`config.mk`:
```
export PLATFORM = asap7
export DESIGN_NAME = pipe_stage_reg
export DESIGN_NICKNAME = d
export VERILOG_FILES = /design/src/rtl/pipe_stage_reg.sv
export SDC_FILE = /design/constraint.sdc
export NUM_CORES = 1
export LEC_CHECK = 0
export BUFFER_PORTS_ARGS = -buffer_cell BUFx2_ASAP7_75t_R
export CORE_UTILIZATION = 25
export CORNER = WC
export CTS_CLUSTER_SIZE = 8
export DETAILED_ROUTE_END_ITERATION = 8
export PLACE_DENSITY_LB_ADDON = 0.05
export SYNTH_ARGS = -nofsm -noshare
export SYNTH_HDL_FRONTEND = slang
export SYNTH_SLANG_ARGS = --single-unit
```
`constraint.sdc`:
```
# times in ps, capacitances in fF
create_clock -name clk -period 490 [get_ports clk]
set_input_delay 98 -clock clk [delete_from_list [all_inputs] [get_ports clk]]
set_output_delay 98 -clock clk [all_outputs]
set_load 0.5 [all_outputs]
```
`src/rtl/pipe_stage_reg.sv`:
```
// Pipeline stage register with valid/ready handshake, flush, freeze and a
// saturating back-pressure counter.
// Optional macro PIPE_STAGE_REG_SKID_EN adds a second (skid) entry so that
// in_ready is a registered signal. Without it, the stage holds one word and
// in_ready is combinational.
module pipe_stage_reg #(
  parameter int unsigned DATA_W = 32,
  parameter int unsigned CTRL_W = 16
) (
  input  logic              clk,
  input  logic              rst,
  input  logic              in_valid,
  output logic              in_ready,
  input  logic [CTRL_W-1:0] in_ctrl,
  input  logic [DATA_W-1:0] in_data,
  output logic              out_valid,
  input  logic              out_ready,
  output logic [CTRL_W-1:0] out_ctrl,
  output logic [DATA_W-1:0] out_data,
  input  logic              flush,
  input  logic              freeze,
  input  logic              stall_clr,
  output logic [1:0]        occupancy,
  output logic [15:0]       stall_cnt
);

  localparam logic [1:0] StEmpty = 2'd0;
  localparam logic [1:0] StOne   = 2'd1;
`ifdef PIPE_STAGE_REG_SKID_EN
  localparam logic [1:0] StTwo   = 2'd2;
`endif
  localparam logic [15:0] StallMax = 16'hFFFF;

  logic [1:0]        state_q, state_d;
  logic [CTRL_W-1:0] head_ctrl_q, head_ctrl_d;
  logic [DATA_W-1:0] head_data_q, head_data_d;
  logic              rdy_q, rdy_d;
  logic [15:0]       stall_q, stall_d;
  logic              in_fire, out_fire;

`ifdef PIPE_STAGE_REG_SKID_EN
  logic [CTRL_W-1:0] skid_ctrl_q, skid_ctrl_d;
  logic [DATA_W-1:0] skid_data_q, skid_data_d;
`endif

  assign out_valid = (state_q != StEmpty);
  assign out_ctrl  = out_valid ? head_ctrl_q : '0;
  assign out_data  = head_data_q;
  assign occupancy = state_q;
  assign stall_cnt = stall_q;

  // Ready: rdy_q is low throughout reset and rises on the first edge after it.
`ifdef PIPE_STAGE_REG_SKID_EN
  assign in_ready = rdy_q & ~freeze & ~flush;
`else
  assign in_ready = rdy_q & (~out_valid | out_ready) & ~freeze & ~flush;
`endif

  assign in_fire  = in_valid & in_ready;
  assign out_fire = out_valid & out_ready & ~freeze & ~flush;

  // Occupancy FSM and payload movement.
  always_comb begin
    state_d     = state_q;
    head_ctrl_d = head_ctrl_q;
    head_data_d = head_data_q;
`ifdef PIPE_STAGE_REG_SKID_EN
    skid_ctrl_d = skid_ctrl_q;
    skid_data_d = skid_data_q;
`endif
    if (flush) begin
      // Data bits are left alone; only control is scrubbed.
      state_d     = StEmpty;
      head_ctrl_d = '0;
`ifdef PIPE_STAGE_REG_SKID_EN
      skid_ctrl_d = '0;
`endif
    end else begin
      case (state_q)
        StEmpty: begin
          if (in_fire) begin
            state_d     = StOne;
            head_ctrl_d = in_ctrl;
            head_data_d = in_data;
          end
        end
        StOne: begin
          if (in_fire && out_fire) begin
            head_ctrl_d = in_ctrl;
            head_data_d = in_data;
`ifdef PIPE_STAGE_REG_SKID_EN
          end else if (in_fire) begin
            state_d     = StTwo;
            skid_ctrl_d = in_ctrl;
            skid_data_d = in_data;
`else
          end else if (in_fire) begin
            // Unreachable: in_ready requires out_ready when holding a word.
            head_ctrl_d = in_ctrl;
            head_data_d = in_data;
`endif
          end else if (out_fire) begin
            state_d = StEmpty;
          end
        end
`ifdef PIPE_STAGE_REG_SKID_EN
        StTwo: begin
          if (out_fire) begin
            state_d     = StOne;
            head_ctrl_d = skid_ctrl_q;
            head_data_d = skid_data_q;
          end
        end
`endif
        default: state_d = StEmpty;
      endcase
    end
  end

  // Registered ready tracks whether the next state still has room.
  always_comb begin
`ifdef PIPE_STAGE_REG_SKID_EN
    rdy_d = (state_d != StTwo);
`else
    rdy_d = 1'b1;
`endif
  end

  // Saturating back-pressure counter; freeze holds it, clear beats increment.
  always_comb begin
    stall_d = stall_q;
    if (!freeze) begin
      if (stall_clr) begin
        stall_d = '0;
      end else if (out_valid && !out_ready && (stall_q != StallMax)) begin
        stall_d = stall_q + 16'd1;
      end
    end
  end

  // State registers with synchronous active-low reset.
  always_ff @(posedge clk) begin
    if (!rst) begin
      state_q     <= StEmpty;
      head_ctrl_q <= '0;
      head_data_q <= '0;
      rdy_q       <= 1'b0;
      stall_q     <= '0;
`ifdef PIPE_STAGE_REG_SKID_EN
      skid_ctrl_q <= '0;
      skid_data_q <= '0;
`endif
    end else begin
      state_q     <= state_d;
      head_ctrl_q <= head_ctrl_d;
      head_data_q <= head_data_d;
      rdy_q       <= rdy_d;
      stall_q     <= stall_d;
`ifdef PIPE_STAGE_REG_SKID_EN
      skid_ctrl_q <= skid_ctrl_d;
      skid_data_q <= skid_data_d;
`endif
    end
  end

endmodule

```
==> results.md <==
* Mapped Nets at 453
* Max incr delay on CP at 97 ps
* Status: complete, no violations
* Setup TNS at 0 ps
* Worst-path cell chain: OR5x1, OR4x1, AOI21x1, AND3x1, AO221x1
* Crit path DAT at 525 ps
* Pre-antenna DRT Iters at 3
* FP Rows at 51
* Pwr Total at 247.5 uW
* Port Buffers at 121
* CTS root buf: BUFx4
* DRT antenna net count at 0
* Die width at 15.86 um
* Vias in the first global route at 3,388
* Net count, final at 524
* Via count at 3,528
* Peak supply drop at 0.9759 mV
* Mapped Cells at 398
* Share of layout cells above drive strength 1 at 0.4545
* WP data required at 559 ps
* Post-synth top area share at 0.4005
* Startpoint types: register
* Final hold viol count at 0
* Final setup violation count at 0
* Vias per cell at 6.136
* Drt first-iter violations at 101
* Seq cells post-synth at 66
* Clock transition at path regs at 33 ps
* P_leak at 767.2 nW
* FILL cells at 924
* Reg-to-reg critical path startpoint: stall_cnt[5]
* Max-cap violations at 0
* Most common cell after layout, fill and taps aside: BUFx2
* First-pass GRT wire length at 1.707 mm
* Final wirelength at 1.121 mm
* Kind of critical path: register to register
* Hpwl dp at 827.5 um
* Final Cycle Share at 0.9311
* Fmax at 2192 MHz
* Post-CTS setup buffers at 0
* CP max stage cell: DFFHQNx1
* Actual slew at the worst max-slew pin at 155.7 ps
* Post-layout min period at 456.2 ps
* Post-synth top area cell: DFFHQNx1
* Die area at 251.7 um2
* Worst Hold Class: primary input to register
* Worst Clk Skew at 5.632 ps
* CTS buffer count at 9
* Post-CTS sizing at 0
* Die height at 15.86 um
* Netlist cell types at 28
* Crit path max fanout at 8
* Clk buf depth at 2
* Hold wc startpoint: rst
* Top cells by area, synth: DFFHQNx1, OA211x2, NAND2x1
* Grt ovf at 0
* Crit-path leading delay family: simple AND/OR/NAND/NOR gates
* Core area at 190.4 um2
* GPL Wtd Cong at 0.5310
* Critical Path Source: stall_cnt[5]
* Tot GR Track Use at 0.05468
* Slew Viols, Final at 0
* # DRC at 0
* Clk sinks at 66
* Most frequent cells in the layout: BUFx2, DFFHQNx1, INVx1, OA211x2, NAND2x1
* Synth Warn # at 1
* Buf/Inv on CP at 0
* RSZ-0062 raised after global routing: false
* CTS tree: done
* Post-Layout Cell Count at 575
* Synthesized area at 48.06 um2
* Design area at 56.47 um2
* H-tree Lvls at 3
* Top Ports at 123
* Reg2reg path depth at 5
* Post-DR wirelength/cell at 1.950 um
* Pin count of the biggest net entering global routing at 36
* PD cells at 4382 nW/um2
* Slew Limit Headroom at 0.5135
* Diodes inserted at 0
* Post-DP Area at 54.68 um2
* R2R Path End: stall_cnt[4]
* Number of hold buffers added after CTS at 0
* Syn avg cell area at 0.1207 um2
* Area Overhead vs Synth at 17.51%
* Crit end category: register
* Placed insts at 560
* Critical Path End: stall_cnt[4]
* Register area share after synthesis at 0.4005
* Starting Density at 0.2525
* Worst-Skew Late Latency at 90 ps
* Final Util at 0.2966
* Total stage count of the critical path at 5
* Reg-to-reg slack, setup at 34 ps
state kept, by name, indices dropped and copies added, names as in the netlist:
name and flops:
rdy_q 1, out_data 32, stall_cnt 16, head_ctrl_q 16
occupancy 1
worst register-to-register path, delay by kind of cell (launching register included):
| kind | cells | stage delay [ps] |
|---|---|---|
| compound gates | 2 | 96 |
| flops | 1 | 97 |
| simple gates | 3 | 243 |
cells in the mapped netlist (all sizes together):
master  number
BUF         75
DFFHQN      66
INV         59
OA211       51
NAND2       50
NOR2        22
AND3        18
AND4         7
OR3          7
OR4          7
OA21         6
AND2         4
AO221        4
AOI21        3
OAI21        3
OR2          3
OR5          3
AND5         2
AO21         2
NOR3         2
AO32         1
AOI211       1
NAND3        1
TIELO        1
worst min path at each step:
| stage | to | slack [ps] | cells after the start |
|---|---|---|---|
| after floorplan | stall_cnt[15] | 78 | 1 |
| after global placement | stall_cnt[15] | 88 | 1 |
| after detailed placement | stall_cnt[15] | 84 | 1 |
| after CTS | rdy_q | 40 | 1 |
| after global routing | rdy_q | 38 | 1 |
| final | rdy_q | 43 | 1 |
where the power goes:
| part | switching, mW | internal (mW) |
|---|---|---|
| clock network | 0.0436 | 0.0507 |
| logic | 0.00985 | 0.0118 |
| registers | 0.00185 | 0.129 |
cells by family (layout without fill, tap and decap cells):
logic type	Yosys count	in the layout	share of synthesized area
DFF	66	66	0.4005
and+or+nand+nor	126	126	0.2415
buffers and inverters	134	209	0.1842
AOI/OAI and AO/OA	71	71	0.1729
other	1	1	0.0009102
metrics by stage:
step                hold slack [ps]  setup slack, ps
floorplan                     78.13            59.06
global placement              88.01            39.12
detailed placement            84.22            35.26
CTS                           39.78            24.06
global route                  37.53            9.950
finish                        43.27            33.76
final cells by class:
class / count / area (um2) / share of cell area
multi-input cells: 197 / 19.92 / 0.3527
flip-flops and latches: 66 / 19.25 / 0.3408
repair buffers: 135 / 9.914 / 0.1756
well taps: 102 / 2.974 / 0.05267
inverters: 59 / 2.581 / 0.04570
clock buffers: 15 / 1.793 / 0.03176
tie cells: 1 / 0.04374 / 0.0007746
metal layers:
metal	share of wire	wire length [um]	vias to the layer above	global-route usage
M4	0.10	114	71	0.02297
M5	0.062	69	0	0.02830
M6	0	0	0	0
M2	0.42	472	1840	0.1264
M3	0.41	464	211	0.09368
M7	0	0	-	0
M1	-	-	1406	-
No activity file was read; power rests on OpenSTA's default activity.
